### src/rtl/reset_sequencer.sv
// Staged reset sequencer: holds the SoC in reset until the clock source is locked and stable,
// then releases the peripheral reset first and the core reset STAGE_GAP cycles later.
module reset_sequencer #(
  parameter int unsigned HOLD_CYCLES = 16,
  parameter int unsigned STAGE_GAP   = 4,
  parameter int unsigned SYNC_STAGES = 2
) (
  input  logic       clk,
  input  logic       resetn,
  input  logic       locked,
  input  logic       soft_reset_req,
  output logic       reset_periph,
  output logic       reset,
  output logic       ready,
  output logic [1:0] reset_cause,
  output logic [7:0] reset_count
);

  localparam int unsigned CNT_MAX = (HOLD_CYCLES > STAGE_GAP) ? HOLD_CYCLES : STAGE_GAP;
  localparam int unsigned CW      = (CNT_MAX > 1) ? $clog2(CNT_MAX) : 1;

  localparam logic [CW-1:0] HOLD_LAST = CW'(HOLD_CYCLES - 1);
  localparam logic [CW-1:0] GAP_LAST  = CW'(STAGE_GAP - 1);

  localparam logic [1:0] CAUSE_POR  = 2'd0;
  localparam logic [1:0] CAUSE_LOCK = 2'd1;
  localparam logic [1:0] CAUSE_SOFT = 2'd2;
  localparam logic [7:0] COUNT_SAT  = 8'hFF;

  typedef enum logic [1:0] {
    WAIT_LOCK  = 2'd0,
    HOLD       = 2'd1,
    REL_PERIPH = 2'd2,
    RUN        = 2'd3
  } state_t;

  if (SYNC_STAGES < 2) begin : g_bad_sync
    $error("reset_sequencer: SYNC_STAGES must be at least 2");
  end

  state_t          state, state_d;
  logic [CW-1:0]   cnt, cnt_d;
  logic [SYNC_STAGES-1:0] sync_q;
  logic            locked_s;
  logic            lock_loss, soft_evt;

  logic            reset_periph_d, reset_d, ready_d;
  logic [1:0]      reset_cause_d;
  logic [7:0]      reset_count_d;

  // Lock synchronizer; only its last stage feeds the FSM.
  always_ff @(posedge clk or negedge resetn) begin
    if (!resetn) sync_q <= '0;
    else         sync_q <= {sync_q[SYNC_STAGES-2:0], locked};
  end

  assign locked_s = sync_q[SYNC_STAGES-1];

  // State, counter and output registers.
  always_ff @(posedge clk or negedge resetn) begin
    if (!resetn) begin
      state        <= WAIT_LOCK;
      cnt          <= '0;
      reset_periph <= 1'b1;
      reset        <= 1'b1;
      ready        <= 1'b0;
      reset_cause  <= CAUSE_POR;
      reset_count  <= '0;
    end else begin
      state        <= state_d;
      cnt          <= cnt_d;
      reset_periph <= reset_periph_d;
      reset        <= reset_d;
      ready        <= ready_d;
      reset_cause  <= reset_cause_d;
      reset_count  <= reset_count_d;
    end
  end

  // Next-state and counter; lock loss outranks a coincident soft request.
  always_comb begin
    state_d   = state;
    cnt_d     = cnt;
    lock_loss = 1'b0;
    soft_evt  = 1'b0;
    unique case (state)
      WAIT_LOCK: begin
        if (locked_s) begin
          state_d = HOLD;
          cnt_d   = '0;
        end
      end
      HOLD: begin
        if (!locked_s) begin
          lock_loss = 1'b1;
        end else if (cnt == HOLD_LAST) begin
          state_d = REL_PERIPH;
          cnt_d   = '0;
        end else begin
          cnt_d = cnt + CW'(1);
        end
      end
      REL_PERIPH: begin
        if (!locked_s) begin
          lock_loss = 1'b1;
        end else if (cnt == GAP_LAST) begin
          state_d = RUN;
          cnt_d   = '0;
        end else begin
          cnt_d = cnt + CW'(1);
        end
      end
      RUN: begin
        if (!locked_s) begin
          lock_loss = 1'b1;
        end else if (soft_reset_req) begin
          soft_evt = 1'b1;
          state_d  = HOLD;
          cnt_d    = '0;
        end
      end
      default: begin
        state_d = WAIT_LOCK;
        cnt_d   = '0;
      end
    endcase
    if (lock_loss) begin
      state_d = WAIT_LOCK;
      cnt_d   = '0;
    end
  end

  // Output next-values decode from the next state so the registered outputs track the state exactly.
  always_comb begin
    reset_periph_d = (state_d == WAIT_LOCK) || (state_d == HOLD);
    reset_d        = (state_d != RUN);
    ready_d        = (state_d == RUN);
    reset_cause_d  = reset_cause;
    reset_count_d  = reset_count;
    if (lock_loss)     reset_cause_d = CAUSE_LOCK;
    else if (soft_evt) reset_cause_d = CAUSE_SOFT;
    if ((lock_loss || soft_evt) && (reset_count != COUNT_SAT)) begin
      reset_count_d = reset_count + 8'd1;
    end
  end

endmodule
### config.mk
export PLATFORM = asap7
export DESIGN_NAME = reset_sequencer
export DESIGN_NICKNAME = d
export VERILOG_FILES = /design/src/rtl/reset_sequencer.sv
export SDC_FILE = /design/constraint.sdc
export NUM_CORES = 1
export LEC_CHECK = 0
export BUFFER_PORTS_ARGS = -buffer_cell BUFx2_ASAP7_75t_R
export CAP_MARGIN = 20
export CELL_PAD_IN_SITES_DETAIL_PLACEMENT = 0
export CELL_PAD_IN_SITES_GLOBAL_PLACEMENT = 1
export CORE_MARGIN = 1
export CORE_UTILIZATION = 41
export CORNER = BC
export DETAILED_ROUTE_END_ITERATION = 8
export PLACE_DENSITY_LB_ADDON = 0.1
export RECOVER_POWER = 100
export SYNTH_ARGS = -nofsm -noshare
export SYNTH_HDL_FRONTEND = slang
export SYNTH_SLANG_ARGS = --single-unit
### constraint.sdc
# times in ps, capacitances in fF
create_clock -name clk -period 152 [get_ports clk]
set_input_delay 22.8 -clock clk [delete_from_list [all_inputs] [get_ports clk]]
set_output_delay 22.8 -clock clk [all_outputs]
set_load 5 [all_outputs]
# Word level (Yosys, flattened, before mapping)
# Cells that the tools add are included.
# word_totals
register_bits	21
latch_bits	0
ram_bits	0
romBits	0
inputBits	4
output_inout_bits	13
word_cells	57
n_memories	0
# op_classes
add_sub_neg	2
n_mul	0
div_mod_pow	0
n_lt_le_gt_ge	0
n_eq_ne	14
n_shift	0
muxes	25
bitwise	0
reduce_logical	8
# op_table
operator	count
4-bit two-way mux	8
2-bit two-way mux	10
4-bit one-hot mux with 4 select lines	1
3-bit inequality test, second input constant	5
8-bit by 1-bit adder with 8-bit output, second input constant	1
8-bit inequality test, second input constant	1
2-bit one-hot mux with 4 select lines	1
2-bit == test, second input constant	3
1-bit two-way mux	5
5-bit AND reduction	1
4-bit by 1-bit adder with 4-bit output, second input constant	1
2-bit by 1-bit == test with 1-bit output, second input constant	2
4-bit by 2-bit == test with 1-bit output, second input constant	1
4-bit == test, second input constant	1
2-bit logical NOT	2
3-bit OR reduction	1
1-bit logical OR	2
2-bit inequality test, second input constant	1
2-bit nonzero test	1
1-bit logical AND	1

# Longest topological paths before layout
# logic_depth
word_depth	7
mapped_depth	5

# Worst setup path before layout
# OpenSTA, ideal clock, no wires.
# synth_path
path_type	register -> register
start	register cnt[1]
end	register state[1]
arrival_time_ps	143.0
t_required_ps	137.5
path_slack_ps	-5.5
stages_incl_launch_ff	5
period_less_slack_ps	157.5
path_cell_list	DFFASRHQNx1 > OR3x2 > OR4x1 > AO21x2 > INVx3
# synth_between
elab_chain_len	5
# synth_rtl
element	line	rtl
start, declared	42	logic [CW-1:0] cnt, cnt_d;
start signal, assigned	71	cnt <= cnt_d;
4-bit by 2-bit == test with 1-bit output / 4-bit == test (equally long branches)	106, 96	
2-bit two-way mux, on equally long branches	106, 96	
2-bit two-way mux, on equally long branches	104, 94	
2-bit one-hot mux with 4 select lines (*)	86	unique case (state)
2-bit two-way mux (*)	127	if (lock_loss) begin
net state_d[1]	41	state_t state, state_d;
end signal, assigned	70	state <= state_d;
end, declared	41	
# Mark *: on every way through the listed nets, which the timed path passes. The rest lies on a longest branch.
# A chain may end at the register's enable or synchronous reset.

# Worst setup path in the final report
# layout_path
start	register state[0]
end	register reset_count[2]
# layout_between
elab_chain_len	5
# layout_rtl
element	line	rtl
2-bit == test / 2-bit by 1-bit == test with 1-bit output (equally long branches)	86	
3-bit OR reduction (no source line)	--	
1-bit two-way mux	--	
1-bit logical OR (*)	142	if ((lock_loss || soft_evt) && (reset_count != COUNT_SAT)) begin
1-bit logical AND (*)	142	
end signal, assigned	76	reset_count <= reset_count_d;
end, declared	16	output logic [7:0] reset_count
# Every way passes the cells marked *; elsewhere a longest branch is shown, timed or not.

==> impl_table.tex <==
\begin{tabular}{lr}
\hline
Metric & Value \\
\hline
\multicolumn{2}{l}{\textbf{Outcome}} \\
\quad Outcome & finished with violations \\
\quad Violations in the final reports & negative setup slack \\
\multicolumn{2}{l}{\textbf{STA}} \\
\quad Setup violation total in the final timing report & 9 \\
\quad Time the worst path needs with I/O delays and setup & between 150 and 200 ps \\
\quad Count of endpoints failing hold in the final timing report & 0 \\
\quad Final hold slack & 3.60 ps \\
\quad PnR worst setup slack & -6.62 ps \\
\quad Clock Skews & 3.31 ps \\
\quad Fmax & 6300 MHz \\
\quad Final critical-path share of the clock period & 1.04 \\
\quad Final max-slew violation count & 0 \\
\quad Relative slew slack & 0.767 \\
\quad Slew at the pin closest to its max-slew limit & 74.6 ps \\
\quad Setup repair after global routing missed its margin & yes \\
\multicolumn{2}{l}{\textbf{Floorplan}} \\
\quad Die footprint & slightly below 70 um2 \\
\quad Cell row count & 22 \\
\quad IO Count & 17 \\
\quad Core Region & 36.9 um2 \\
\quad Horizontal die dimension & 8.24 um \\
\quad Vertical die dimension & between 8 and 9 um \\
\quad Initial core utilization & 0.433 \\
\multicolumn{2}{l}{\textbf{Setup path}} \\
\quad Worst-path maximum fanout & 6 \\
\quad Kind of start point of the critical path & flop \\
\quad Critical register-to-register path endpoint & reset\_count[2] \\
\quad Depth of the worst register-to-register path & 5 \\
\quad List of cells traversed by the critical path & BUFx6f > NOR2x2 > AO22x2 > AND4x1 > XNOR2x1 \\
\quad Max stage delay on crit path & about 50 ps \\
\quad Type of element capturing the critical path & flop \\
\quad Cell type of the slowest stage on the worst timing path & DFFASRHQNx1\_ASAP7\_75t\_R \\
\quad Critical path buffer and inverter count & 1 \\
\quad Kind of cell with the highest combined delay on the critical path & flip-flops \\
\quad Slack of the worst reg-to-reg path & -7 ps \\
\quad Worst Setup Path Type & reg -> reg \\
\quad Worst reg2reg startpoint & state[0] \\
\quad Arr. time, crit path & 180 ps \\
\quad Data required time of the critical path & 173 ps \\
\multicolumn{2}{l}{\textbf{Logic synthesis}} \\
\quad Number of synthesized register bits & 21 \\
\quad Post-synthesis instance area & 16.0 um2 \\
\quad Top cell type's share of synthesized area & 0.499 \\
\quad Synth top area cells & DFFASRHQNx1\_ASAP7\_75t\_R, INVx1\_ASAP7\_75t\_R, OAI21x1\_ASAP7\_75t\_R, XNOR2x1\_ASAP7\_75t\_R, OR4x1\_ASAP7\_75t\_R \\
\quad Count of synthesis-stage warnings from yosys & 1 \\
\quad Synth unique cells & 31 \\
\quad Sequential cell area fraction in the yosys report & 0.499 \\
\quad Number of standard cells after synthesis & 107 \\
\quad Synthesized area divided by synthesized cell count & 0.149 um2 \\
\quad Cell type contributing the most total cell area after synthesis & DFFASRHQNx1\_ASAP7\_75t\_R \\
\multicolumn{2}{l}{\textbf{Clock network}} \\
\quad Clk sink count & 21 \\
\quad Buffer cell driving the clock tree root & BUFx2\_ASAP7\_75t\_R \\
\quad CTS tree & built \\
\quad Worst skew pair latency & 34 ps \\
\quad Number of H-tree levels & 1 \\
\quad TritonCTS Buffers & 3 \\
\quad Clock transition at the registers of the reported paths & 26 ps \\
\quad Maximum buffer depth of the clock tree & 2 \\
\multicolumn{2}{l}{\textbf{Global routing}} \\
\quad All-layer global routing usage & 0.0533 \\
\quad Wire length of the first global-routing pass & 465 um \\
\quad Via count of the first global-routing pass & 1111 \\
\quad Remaining global-route overflow & 0 \\
\quad Maximum number of pins on one net before global-route repair & 22 \\
\multicolumn{2}{l}{\textbf{Detailed routing}} \\
\quad Number of remaining DRC errors & 0 \\
\quad Detailed router's first-iteration violation count & 21 \\
\quad Antenna-violating nets left & 0 \\
\quad Via Count & 1162 \\
\quad Vias per cell & 5.33 \\
\quad Drt first pass iters & 2 \\
\quad Average detailed-routed wire length per instance & 1.26 um \\
\quad Total detailed-routing wirelength & 274 um \\
\multicolumn{2}{l}{\textbf{Placed design}} \\
\quad Routability congestion estimate & slightly below 0.5 \\
\quad Total half-perimeter wirelength after legalization and detailed placement & 215 um \\
\quad Worst setup slack after placement & -5.00 ps \\
\quad Count of input and output buffers & 16 \\
\multicolumn{2}{l}{\textbf{Layout}} \\
\quad Commonest cells after routing, fill and taps aside & BUFx3\_ASAP7\_75t\_R, DFFASRHQNx1\_ASAP7\_75t\_R, TIEHIx1\_ASAP7\_75t\_R \\
\quad Area used by multi-input combinational logic & 6.43 um2 \\
\quad Most common cell after layout, fill and taps aside & BUFx3\_ASAP7\_75t\_R \\
\quad Nets@finish & 179 \\
\quad Fraction of layout instances using a drive strength above 1 & 0.420 \\
\quad Area growth from synthesis to layout & 38.4\% \\
\quad Ant diodes & 0 \\
\quad Share of the core filled with cells in the final layout & 0.599 \\
\quad Layout fillers & 223 \\
\quad Sequential cell area & 7.96 um2 \\
\multicolumn{2}{l}{\textbf{Power}} \\
\quad Largest voltage drop on the vdd net & about 4.8 mV \\
\quad Power density over the cells & 13800 nW/um2 \\
\quad Leakage power total & roughly 14 nW \\
\multicolumn{2}{l}{\textbf{Run}} \\
\quad Max-capacitance violation count & 0 \\
\multicolumn{2}{l}{\textbf{Hold path}} \\
\quad Tightest Hold Check Type & in -> async \\
\hline
\end{tabular}
[cell usage after synthesis]
library cell	instances
AND5x1_ASAP7_75t_R	1
OR4x1_ASAP7_75t_R	6
OAI22x1_ASAP7_75t_R	1
AOI21x1_ASAP7_75t_R	5
AO21x1_ASAP7_75t_R	3
NOR2x2_ASAP7_75t_R	1
OA21x2_ASAP7_75t_R	4
AND3x1_ASAP7_75t_R	2
BUFx3_ASAP7_75t_R	1
BUFx6f_ASAP7_75t_R	2
AND4x1_ASAP7_75t_R	1
XOR2x2_ASAP7_75t_R	1
AO21x2_ASAP7_75t_R	1
OR2x2_ASAP7_75t_R	4
AO32x1_ASAP7_75t_R	3
INVx2_ASAP7_75t_R	1
XNOR2x1_ASAP7_75t_R	4
AO22x2_ASAP7_75t_R	1
OR5x2_ASAP7_75t_R	1
TIEHIx1_ASAP7_75t_R	1
INVx3_ASAP7_75t_R	1
AND2x2_ASAP7_75t_R	2
AND3x2_ASAP7_75t_R	1
DFFASRHQNx1_ASAP7_75t_R	21
AOI22x1_ASAP7_75t_R	1
INVx1_ASAP7_75t_R	23
OR3x2_ASAP7_75t_R	1
NOR2x1_ASAP7_75t_R	2
NAND2x1_ASAP7_75t_R	3
NAND2x2_ASAP7_75t_R	2
OAI21x1_ASAP7_75t_R	6
[worst register-to-register path, stage by stage, from the launching register on]
cell and delay, ps:
DFFASRHQNx1_ASAP7_75t_R 49, BUFx6f_ASAP7_75t_R 20, NOR2x2_ASAP7_75t_R 10, AO22x2_ASAP7_75t_R 24, AND4x1_ASAP7_75t_R 27, XNOR2x1_ASAP7_75t_R 16
[how the worst max path moves through the flow]
| stage | depth (start not counted) | slack (ps) | startpoint | endpoint |
|---|---|---|---|---|
| floorplan | 4 | -4 | cnt[1] | state[1] |
| global placement | 5 | -2 | state[0] | reset_count[2] |
| detailed placement | 5 | -5 | state[0] | reset_count[2] |
| CTS | 5 | -6 | state[0] | reset_count[2] |
| global route | 5 | -10 | state[0] | reset_count[2] |
| finish | 5 | -7 | state[0] | reset_count[2] |
[flip-flops by register name, summed over array words and instances, names as in the netlist]
name          count
state             2
sync_q            2
cnt               4
reset_count       8
reset_cause       2
reset             1
reset_periph      1
ready             1
[logic make-up (layout without fill, tap and decap cells)]
kind of cell	count (synthesis)	count (layout)	share of synthesized area
AO/OA/AOI/OAI	25	25	0.178
XOR/XNOR	5	5	0.0539
buffers and inverters	28	75	0.0950
flip-flops	21	21	0.499
other	1	21	0.00274
AND/OR/NAND/NOR	27	27	0.172
[routing by layer]
metal | routed length, um | global-route usage | vias up | share of wire
M2 | 109 | 0.116 | 648 | 0.40
M4 | 16 | 0.0178 | 11 | 0.058
M5 | 8 | 0.0174 | 0 | 0.029
M6 | 0 | 0 | 0 | 0
M3 | 139 | 0.109 | 45 | 0.51
M1 | - | - | 458 | -
M7 | 0 | 0 | - | 0
[cell type report]
| type | instances | area share |
|---|---|---|
| sequential | 21 | 0.360 |
| multi-input combinational | 57 | 0.291 |
| timing repair buffer | 46 | 0.183 |
| tap | 44 | 0.0580 |
| inverter | 25 | 0.0534 |
| tie | 21 | 0.0416 |
| clock buffer | 4 | 0.0132 |
[report_power, final]
part | switching, mW | total (mW) | internal, mW | leakage (nW)
logic | 0.0278 | 0.0457 | 0.0179 | 11.5
registers | 0.00267 | 0.162 | 0.159 | 2.50
clock network | 0.0614 | 0.0967 | 0.0353 | 0.174
[per-stage QoR]
step | cell area, um2 | std cells | power, mW | setup TNS (ps)
CTS | 21.6 | 214 | 0.306 | -12.9
finish | 22.1 | 218 | 0.304 | -17.6
global placement | 20.6 | 202 | 0.209 | -2.29
global route | 22.1 | 218 | 0.315 | -54.0
floorplan | 16.8 | 127 | 0.196 | -3.62
detailed placement | 20.6 | 202 | 0.210 | -8.97
[timing repair]
action	CTS	global route
pin swaps	5	5
hold buffers	3	0
endpoints found under the hold margin	20	0
resized for setup	2	8
endpoints found under the setup margin	10	16
setup buffers	5	4
Note: power is estimated with default switching activity, not from simulation.
